**src/rtl/game_scoreboard.sv**
```systemverilog
// Game scoreboard: tallies win/lose pulses per game, latches the game result until
// acknowledged, and logs every scoring event into a small FIFO for a downstream consumer.
module game_scoreboard #(
  parameter int unsigned FIFO_DEPTH = 4,
  parameter int unsigned TALLY_W    = 8
) (
  input  logic               clk,
  input  logic               reset,
  input  logic               WINNER,
  input  logic               LOSER,
  input  logic               GAMEOVER,
  input  logic [1:0]         WHO,
  input  logic [3:0]         count,
  input  logic               ack,
  input  logic               evt_ready,
  output logic               evt_valid,
  output logic [5:0]         evt_data,
  output logic               evt_overflow,
  output logic [TALLY_W-1:0] win_tally,
  output logic [TALLY_W-1:0] lose_tally,
  output logic [TALLY_W-1:0] games_played,
  output logic [1:0]         last_who,
  output logic               result_valid
);

  localparam int unsigned PTR_W = (FIFO_DEPTH > 1) ? $clog2(FIFO_DEPTH) : 1;
  localparam int unsigned CNT_W = PTR_W + 1;
  localparam int unsigned EVT_W = 6;

  localparam logic [0:0] ST_PLAY = 1'b0;
  localparam logic [0:0] ST_OVER = 1'b1;

  localparam logic [1:0] EV_WIN  = 2'b01;
  localparam logic [1:0] EV_LOSE = 2'b10;
  localparam logic [1:0] EV_END  = 2'b11;

  function automatic logic [TALLY_W-1:0] sat_inc(input logic [TALLY_W-1:0] v);
    return (&v) ? v : v + TALLY_W'(1);
  endfunction

  logic [0:0]         state_q, state_d;
  logic [TALLY_W-1:0] win_q, win_d;
  logic [TALLY_W-1:0] lose_q, lose_d;
  logic [TALLY_W-1:0] games_q, games_d;
  logic [1:0]         who_q, who_d;

  logic               push;
  logic [EVT_W-1:0]   push_data;

  logic [EVT_W-1:0]   mem_q [FIFO_DEPTH];
  logic [PTR_W-1:0]   wr_ptr_q, rd_ptr_q;
  logic [CNT_W-1:0]   occ_q, occ_d;
  logic               ovf_q, ovf_d;
  logic               full, pop, push_ok;

  // Scoring FSM: GAMEOVER outranks WINNER, which outranks LOSER.
  always_comb begin
    state_d   = state_q;
    win_d     = win_q;
    lose_d    = lose_q;
    games_d   = games_q;
    who_d     = who_q;
    push      = 1'b0;
    push_data = '0;
    case (state_q)
      ST_PLAY: begin
        if (GAMEOVER) begin
          who_d     = WHO;
          games_d   = sat_inc(games_q);
          push      = 1'b1;
          push_data = {EV_END, 2'b00, WHO};
          state_d   = ST_OVER;
        end else if (WINNER) begin
          win_d     = sat_inc(win_q);
          push      = 1'b1;
          push_data = {EV_WIN, count};
        end else if (LOSER) begin
          lose_d    = sat_inc(lose_q);
          push      = 1'b1;
          push_data = {EV_LOSE, count};
        end
      end
      ST_OVER: begin
        if (ack) begin
          win_d   = '0;
          lose_d  = '0;
          state_d = ST_PLAY;
        end
      end
      default: state_d = ST_PLAY;
    endcase
  end

  always_ff @(posedge clk or posedge reset) begin
    if (reset) begin
      state_q <= ST_PLAY;
      win_q   <= '0;
      lose_q  <= '0;
      games_q <= '0;
      who_q   <= '0;
    end else begin
      state_q <= state_d;
      win_q   <= win_d;
      lose_q  <= lose_d;
      games_q <= games_d;
      who_q   <= who_d;
    end
  end

  // Event FIFO: a pop frees a slot in the same cycle, so push-on-full with pop is not a drop.
  always_comb begin
    full    = (occ_q == CNT_W'(FIFO_DEPTH));
    pop     = (occ_q != '0) && evt_ready;
    push_ok = push && (!full || pop);
    ovf_d   = ovf_q | (push && full && !pop);
    occ_d   = occ_q;
    case ({push_ok, pop})
      2'b10:   occ_d = occ_q + CNT_W'(1);
      2'b01:   occ_d = occ_q - CNT_W'(1);
      default: occ_d = occ_q;
    endcase
  end

  always_ff @(posedge clk or posedge reset) begin
    if (reset) begin
      for (int i = 0; i < int'(FIFO_DEPTH); i++) mem_q[i] <= '0;
      wr_ptr_q <= '0;
      rd_ptr_q <= '0;
      occ_q    <= '0;
      ovf_q    <= 1'b0;
    end else begin
      if (push_ok) begin
        mem_q[wr_ptr_q] <= push_data;
        wr_ptr_q        <= wr_ptr_q + PTR_W'(1);
      end
      if (pop) rd_ptr_q <= rd_ptr_q + PTR_W'(1);
      occ_q <= occ_d;
      ovf_q <= ovf_d;
    end
  end

  assign evt_valid    = (occ_q != '0);
  assign evt_data     = mem_q[rd_ptr_q];
  assign evt_overflow = ovf_q;
  assign win_tally    = win_q;
  assign lose_tally   = lose_q;
  assign games_played = games_q;
  assign last_who     = who_q;
  assign result_valid = (state_q == ST_OVER);

endmodule

```
**config.mk**
```make
export PLATFORM = ihp-sg13g2
export DESIGN_NAME = game_scoreboard
export DESIGN_NICKNAME = d
export VERILOG_FILES = /design/src/rtl/game_scoreboard.sv
export SDC_FILE = /design/constraint.sdc
export NUM_CORES = 1
export LEC_CHECK = 0
export BUFFER_PORTS_ARGS = -buffer_cell sg13g2_buf_2
export CORE_MARGIN = 20
export CORE_UTILIZATION = 35
export CTS_CLUSTER_DIAMETER = 200
export CTS_CLUSTER_SIZE = 7
export DETAILED_ROUTE_END_ITERATION = 8
export PLACE_DENSITY = 0.56
export SLEW_MARGIN = 20
export SYNTH_ARGS = -nofsm -noshare
export SYNTH_HDL_FRONTEND = slang
export SYNTH_SLANG_ARGS = --single-unit
```
**constraint.sdc**
```tcl
create_clock -name clk -period 1.8 [get_ports clk]
set_input_delay 0.18 -clock clk [delete_from_list [all_inputs] [get_ports clk]]
set_output_delay 0.18 -clock clk [all_outputs]
set_load 0.03 [all_outputs]
```
==> metrics.cfg, run 1 <==
[outcome]
outcome=finished with violations
failed_checks=fanout limit

[logic_synthesis]
syn_avg_cell_area_um2=19.6
ys_seq_elements=59
yosys_warnings=1
synthTopCellsByArea=dfrbpq_1 52%, mux2_1 12%, mux4_1 4.1%, a21oi_1 3.3%, nor2_1 2.6%
yosysTopAreaCell=dfrbpq_1
synth_cells=283
yosys.area.top_type_share_pct=52.2
syn_area_um2=5540
synthFlopType=dfrbpq_1
seq_area_frac_synth_pct=52.2
syn_nets=296
synth_cell_types=34

[critical_path]
r2r_cells=5
rr_startpoint=occ_q[1]
critPathBufInv=1
crit_cells=5
cp_slowest_cell=a221oi_1
critPathTopFamily=compound AO/OA/AOI/OAI gates
cp.arrival_ns=1.61
critPathKind=reg2reg
worstSetupEndpoint=mem_q[14]
crit_required_ns=2.01
startpoint_type=flop
end_kind=flop
crit_path_max_fanout=8
crit_path_start=occ_q[1]
r2r_slack_ns=0.40
cp_cell_sequence=nor2_1, a221oi_1, nand3b_1, buf_1, mux2_1
cpPeakStageDelay_ns=0.37
r2r_end=mem_q[14]

[final_layout]
diodes=0
seq_area_um2=2890
multi_input_area_um2=2390
final_cell_mix=59 x dfrbpq_1, 48 x buf_2, 37 x mux2_1
area_growth_pct=15.0
design_area_um2=6370
fill_cells=931
final_cells=359
layout_commonest_cell=dfrbpq_1
drive_gt1_share_pct=19.5
layout.nets=369

[placed_design]
placed_cell_area_um2=5950
io_buffers=47
placed_cells_incl_taps=337
gp_congestion=0.495
dp_hpwl_um=7650

[global_routing]
grt_pass1_vias=2449
grt_pass1_wl_um=15900
antenna_found_initial=0
grt_max_degree=17
grt.total_usage_pct=5.10
grt-ovfl-total=0

[floorplanning]
fp.dieH_um=166
tap-cell-count=0
ios=48
initial_utilization_pct=36.5
core_area_um2=15200
row_count=32
fp.dieW_um=166
die-area_um2=27500

[route]
via_count=2288
drt_iter0_drc=108
routed_via_density=6.37
wl_per_cell_um=27.9
ant_nets=0
drc=0
firstDrtPassIters=4
wirelength_um=10000

[sta]
fin_setup_tns_ns=0
fin_crit_sh_pct=77.6
hold_viol_final=0
tightest_slew_ns=0.417
fmax_ghz=0.716
rsz0062_at_grt=false
clock_skew_ns=0.00478
slew-limit-headroom_pct=83.4
setup_viol=0
drv_slew=0
drv_fanout=1
fin_crit_ns=1.40

[clock_tree]
clock_sinks=59
cts_tree=built
path_clk_slew_ns=0.03
ctsHoldBuffers=0
root_buffer=buf_4
clk_latency_ns=0.33
clockBufferDepth=2
cts_buffers=17
cts_resized=0
cts_setup_buffers=0
htree_num_levels=4

[power]
powerDensity_nw_per_um2=744
p_leak_nw=582
peakVddDrop_v=0.0135

[hold_path]
holdCritPathClass=in2reg

[job]
drv_cap=0

[stage by stage]
step / hold slack (ns) / util [%] / power [W] / worst slack [ns]
2_1_floorplan: 0.266 / - / 0.00339 / 0.377
3_3_place_gp: 0.272 / 39.3 / 0.00369 / 0.422
3_5_place_dp: 0.275 / 39.3 / 0.00370 / 0.366
4_1_cts: 0.0482 / 42.0 / 0.00479 / 0.399
5_1_grt: 0.0411 / 42.0 / 0.00495 / 0.279
6_report: 0.0595 / 42.0 / 0.00474 / 0.403
[flip-flops by register name, indices dropped and copies added (netlist names)]
signal        flops
mem_q            24
games_played      8
lose_tally        8
win_tally         8
occ_q             3
last_who          2
rd_ptr_q          2
wr_ptr_q          2
evt_overflow      1
result_valid      1
[cell type report]
class	count	area share, %
inverters	20	1.71
flip-flops and latches	59	45.4
multi-input cells	193	37.6
clock buffers	17	6.15
clock inverters	5	0.427
repair buffers	65	8.77
[how the worst min path moves through the flow]
stage,from,endpoint,depth (start not counted)
final,WHO[0],last_who[0],2
after floorplan,ack,win_tally[2],1
after CTS,WHO[0],last_who[0],2
after global placement,evt_overflow,evt_overflow,1
after global routing,WHO[1],last_who[1],2
after detailed placement,evt_overflow,evt_overflow,1
[cell families after synthesis]
family / share of synthesized area [%]
xor gates and xnor gates: 1.31
DFF: 52.2
muxes: 16.3
and+or+nand+nor: 17.5
buffers and inverters: 4.59
AOI/OAI and AO/OA: 8.19
[layer usage]
metal / wire [µm] / GRT usage, % / vias up
Metal5: 0 / 0 / -
Metal4: 49 / 0 / 0
Metal3: 4680 / 8.81 / 14
Metal2: 5300 / 11.9 / 1055
Metal1: - / - / 1219
[power breakdown]
group / internal (W) / total [W] / switching [W]
clock network: 0.000676 / 0.00107 / 0.000394
logic: 0.000582 / 0.00110 / 0.000521
registers: 0.00233 / 0.00256 / 0.000232
total: 0.00359 / 0.00474 / 0.00115
[Yosys cell counts, types with 5 or more instances]
library cell	number
dfrbpq_1	59
mux2_1	37
a21oi_1	20
inv_1	20
nor2_1	20
nand2_1	13
and2_1	9
a221oi_1	8
nand3_1	8
nor2b_1	7
nor4_1	7
o21ai_1	7
mux4_1	6
nor3_1	6
a22oi_1	5
nand2b_1	5
or2_1	5
(Power assumes the default switching activity.)
==> run 2, diff against run 1 <==
PLACE_DENSITY = 0.58   (was 0.56)
clock period = 1.1 ns   (was 1.8 ns; I/O delays follow)
==> metrics.cfg, run 2 (same netlist as run 1, synthesis figures left out) <==
[critical_path]
r2r_cells=6  ; +1
crit_path_start=rd_ptr_q[0]
critPathTopFamily=multiplexers
cp_cell_sequence=buf_8, mux4_1, buf_4
rr_startpoint=result_valid
end_kind=output port
critPathBufInv=2  ; +1
crit_required_ns=0.99  ; -1.02 ns
critPathKind=reg2out
r2r_slack_ns=0.04  ; -0.36 ns
crit_path_max_fanout=5  ; -3
crit_cells=3  ; -2
cp_slowest_cell=mux4_1
cp.arrival_ns=0.96  ; -0.65 ns
r2r_end=win_tally[6]
cpPeakStageDelay_ns=0.23  ; -0.14 ns
startpoint_type=flop
worstSetupEndpoint=evt_data[0]

[global_routing]
grt-ovfl-total=0  ; unchanged
grt.total_usage_pct=5.34  ; +0.25 points
grt_pass1_vias=2566  ; +4.8%
grt_pass1_wl_um=16500  ; +4.0%
grt_max_degree=17  ; unchanged
antenna_found_initial=0  ; unchanged

[clock_tree]
cts_buffers=17  ; unchanged
htree_num_levels=4  ; unchanged
clock_sinks=59  ; unchanged
path_clk_slew_ns=0.03  ; about the same
cts_tree=built
clockBufferDepth=2  ; unchanged
root_buffer=buf_4
clk_latency_ns=0.34  ; about the same

[route]
wl_per_cell_um=26.5  ; -5.1%
ant_nets=0  ; unchanged
wirelength_um=10500  ; +5.0%
routed_via_density=6.13  ; -3.8%
via_count=2433  ; +6.3%
drt_iter0_drc=118  ; +9.3%
drc=0  ; unchanged
firstDrtPassIters=5  ; +1

[job]
drv_cap=0  ; unchanged

[final_layout]
area_growth_pct=23.1
drive_gt1_share_pct=23.9  ; +4.4 points
final_cell_mix=55 x dfrbpq_1, 51 x buf_2, 39 x buf_1
regMostFlops=mem_q
fill_cells=913  ; -1.9%
layout.nets=407  ; +10%
diodes=0  ; unchanged
largest_reg_flops=24  ; unchanged
final_cells=397  ; +11%
layout_commonest_cell=dfrbpq_1

[power]
powerDensity_nw_per_um2=1180  ; +59%
peakVddDrop_v=0.0184  ; +36%
p_leak_nw=559  ; -3.9%
total_power_w=0.00807  ; +70%

[sta]
rsz0062_at_grt=true
drv_fanout=1  ; unchanged
fmax_ghz=0.935
clock_skew_ns=0.00332  ; -0.00146 ns
fin_crit_sh_pct=97.2
drv_slew=0  ; unchanged
setup_ws_ns=0.0307  ; -0.372 ns
slew-limit-headroom_pct=89.9  ; +6.5 points
setup_viol=0  ; unchanged
fin_crit_ns=1.07
tightest_slew_ns=0.254  ; -0.164 ns
fin_setup_tns_ns=0  ; unchanged
hold_viol_final=0  ; unchanged

[placed_design]
placed_cells_incl_taps=368  ; +9.2%
dp_hpwl_um=7840  ; +2.5%
io_buffers=47  ; unchanged
gp_congestion=0.505  ; +1.9%
place_ws_ns=0.0334  ; -0.333 ns

[floorplanning]
initial_utilization_pct=36.5  ; unchanged
die-area_um2=27500  ; unchanged
tap-cell-count=0  ; unchanged
row_count=32  ; unchanged
fp.dieH_um=166  ; unchanged
fp.dieW_um=166  ; unchanged
ios=48  ; unchanged
core_area_um2=15200  ; unchanged

[hold_path]
min-delay-start=WINNER
holdCritPathClass=in2reg

[outcome]
outcome=finished with violations
failed_checks=fanout limit

run 2: cell count changes in the layout (fill, tap and decap cells not counted), moves of 2 or more:
cell	previous run	this run
nor2_1	20	18
buf_4	1	9
dfrbpq_1	59	55
buf_2	48	51
buf_1	17	39
buf_8	16	19
nor2_2	2	4
dlygate4sd3_1	0	2
dfrbpq_2	0	4
run 2: power by group:
part	switching [W]	internal (W)
Sequential	0.000310	0.00383
Combinational	0.000991	0.00117
Clock	0.000663	0.00111
run 2: worst min path at each step:
stage	cells after the start	end
floorplan	1	win_tally[2]
global placement	1	evt_overflow
detailed placement	1	evt_overflow
CTS	3	win_tally[0]
global route	3	win_tally[0]
finish	3	win_tally[0]
run 2: area by class of cell:
type	count	area (µm²)	share of cell area (%)
multi-input cells	193	2420	35.6
clock inverters	5	27.2	0.399
repair buffers	103	965	14.2
flip-flops and latches	59	2900	42.5
clock buffers	17	392	5.75
inverters	20	111	1.62
run 2: through the flow:
step / cell area [µm²] / utilization (%) / hold WS (ns)
detailed placement: 6210 / 41.0 / 0.275
global route: 6820 / 45.0 / 0.0159
global placement: 6210 / 41.0 / 0.273
finish: 6820 / 45.0 / 0.0225
floorplan: 5540 / - / 0.196
CTS: 6710 / 44.3 / 0.00999
run 2: worst min-delay path: cells and delay by family:
family	cells	cell delay [ns]
buffers and inverters	1	0.09
AOI/OAI and AO/OA	1	0.07
and+or+nand+nor	1	0.05
run 2: what timing repair did:
action,CTS,global route
setup buffers,0,5
pin swaps,0,4
setup endpoints to repair,7,32
hold buffers,2,0
endpoints found under the hold margin,2,0
resized for setup,9,17
run 2: layer usage:
metal / track usage (%) / routed length (µm)
Metal4: 0 / 160
Metal3: 8.38 / 4630
Metal5: 0 / 0
Metal2: 13.6 / 5730
==> run 3, diff against run 2 <==
RECOVER_POWER = 50   (was unset)
SLEW_MARGIN = unset   (was 20)
==> metrics.cfg, run 3 (same netlist as run 1, synthesis figures left out) <==
[outcome]
outcome=finished with violations
failed_checks=fanout limit

[global_routing]
grtUsagemetal4_pct=0  ; unchanged
grt_pass1_vias=2566  ; unchanged
use_metal2_pct=13.6  ; unchanged
grt_max_degree=17  ; unchanged
top_usage_layer=Metal2
grt.total_usage_pct=5.34  ; unchanged
grt_pass1_wl_um=16500  ; unchanged
gr-usage-metal3_pct=8.38  ; unchanged
grt-ovfl-total=0  ; unchanged
antenna_found_initial=0  ; unchanged

[clock_tree]
path_clk_slew_ns=0.03  ; about the same
htree_num_levels=4  ; unchanged
clockBufferDepth=2  ; unchanged
cts_tree=built
clk_latency_ns=0.34  ; about the same
root_buffer=buf_4
clock_sinks=59  ; unchanged
cts_buffers=17  ; unchanged

[route]
wirelength_um=10500  ; -0.20%
drt_iter0_drc=117  ; -0.85%
routed_via_density=6.14  ; +0.25%
via_count=2439  ; +0.25%
ant_nets=0  ; unchanged
drc=0  ; unchanged
firstDrtPassIters=4  ; -1
wl_per_cell_um=26.5  ; -0.20%

[power]
pwr-share-comb_pct=26.5  ; -0.3 points
pwr-share-seq_pct=51.4  ; about the same
powerDensity_nw_per_um2=1190  ; +0.30%
p_sw_w=0.00196  ; about the same
p_clk_share_pct=22.1  ; about the same
p_int_w=0.00608  ; -0.43%
peakVddDrop_v=0.0128  ; -30%
p_leak_nw=560  ; +0.13%
p_sw_share_pct=24.4  ; +0.062 points

[final_layout]
regMostFlops=mem_q
layout_commonest_cell=dfrbpq_1
fill_cells=917  ; +0.44%
final_cell_mix=55 x dfrbpq_1, 52 x buf_1, 39 x buf_2
layout.nets=407  ; unchanged
largest_reg_flops=24  ; unchanged
diodes=0  ; unchanged
area_growth_pct=22.3
final_cells=397  ; unchanged
drive_gt1_share_pct=20.2  ; -3.8 points
design_area_um2=6770  ; -0.64%

[critical_path]
end_kind=output port
startpoint_type=flop
crit_required_ns=0.99  ; about the same
crit_path_max_fanout=5  ; unchanged
cp.arrival_ns=0.96  ; about the same
critPathKind=reg2out

[hold_path]
holdCritPathClass=in2reg

[floorplanning]
row_count=32  ; unchanged
die-area_um2=27500  ; unchanged
tap-cell-count=0  ; unchanged
core_area_um2=15200  ; unchanged
fp.dieW_um=166  ; unchanged
fp.dieH_um=166  ; unchanged
initial_utilization_pct=36.5  ; unchanged
ios=48  ; unchanged

[sta]
fmax_ghz=0.934  ; -0.11%
setup_viol=0  ; unchanged
hold_viol_final=0  ; unchanged
tightest_slew_ns=0.254  ; -0.0000529 ns
fin_setup_tns_ns=0  ; unchanged
slew-limit-headroom_pct=89.9  ; about the same
drv_slew=0  ; unchanged
drv_fanout=1  ; unchanged
fin_crit_sh_pct=97.3  ; +0.11 points
rsz0062_at_grt=true
clock_skew_ns=0.00347  ; +0.000153 ns
fin_crit_ns=1.07  ; +0.00121 ns

[job]
drv_cap=0  ; unchanged

[placed_design]
placed_cells_incl_taps=368  ; unchanged
io_buffers=47  ; unchanged
gp_congestion=0.505  ; unchanged
dp_hpwl_um=7840  ; unchanged
placed_cell_area_um2=6210  ; unchanged

[run 3: cell types whose count changed in the layout (fill, tap and decap cells not counted)]
cell / delta
nand2_2: -1
inv_2: -1
buf_2: -12
inv_1: +1
nand2_1: +1
buf_8: -1
buf_1: +13
[run 3: repair_timing]
action	4_1_cts	5_1_grt
gates resized for setup	9	17
hold buffers	2	0
cloned	0	0
endpoints found under the hold margin	2	0
pin swaps	0	4
setup buffers	0	5
setup endpoints to repair	7	32
[run 3: cell type report]
class	instances	area (µm²)	share of cell area, %
clock inverter	5	27.2	0.402
timing repair buffer	103	927	13.7
clock buffer	17	392	5.79
multi-input combinational	193	2420	35.7
inverter	20	109	1.61
sequential	59	2900	42.8
[run 3: power groups by stage]
stage,combinational [W],clock [W],sequential (W)
2_1_floorplan,0.00132,0,0.00422
3_3_place_gp,0.00199,0,0.00414
3_5_place_dp,0.00200,0,0.00415
4_1_cts,0.00210,0.00181,0.00412
5_1_grt,0.00229,0.00191,0.00420
6_report,0.00213,0.00177,0.00414
[run 3: worst max-delay path, cell delays in order (launching register included)]
cell and delay, ns:
dfrbpq_2 0.21, buf_8 0.09, mux4_1 0.23, buf_4 0.10
[run 3: worst paths after layout]
check / from / to / slack (ns) / depth (start not counted)
worst max-delay path: rd_ptr_q[0] / evt_data[0] / 0.03 / 3
worst min-delay path: WINNER / win_tally[0] / 0.02 / 3
worst max register to register: result_valid / win_tally[6] / 0.05 / 6
worst min register to register: evt_overflow / evt_overflow / 0.29 / 1
max in group asynchronous: reset / mem_q[17] / 0.47 / 4
min in group asynchronous: reset / last_who[1] / 0.11 / 2
[run 3: through the flow]
stage          total power, W  hold slack, ns  util (%)  worst slack (ns)
2_1_floorplan         0.00554           0.196         -            0.0350
3_3_place_gp          0.00613           0.273      41.0            0.0357
3_5_place_dp          0.00615           0.275      41.0            0.0334
4_1_cts               0.00803         0.00999      44.3           -0.0337
5_1_grt               0.00840          0.0159      44.7           -0.0322
6_report              0.00804          0.0194      44.7            0.0295
[run 3: metal layers]
layer	share of wire (%)	wire (µm)
Metal4	1.7	174
Metal2	55	5740
Metal5	0	0
Metal3	44	4590
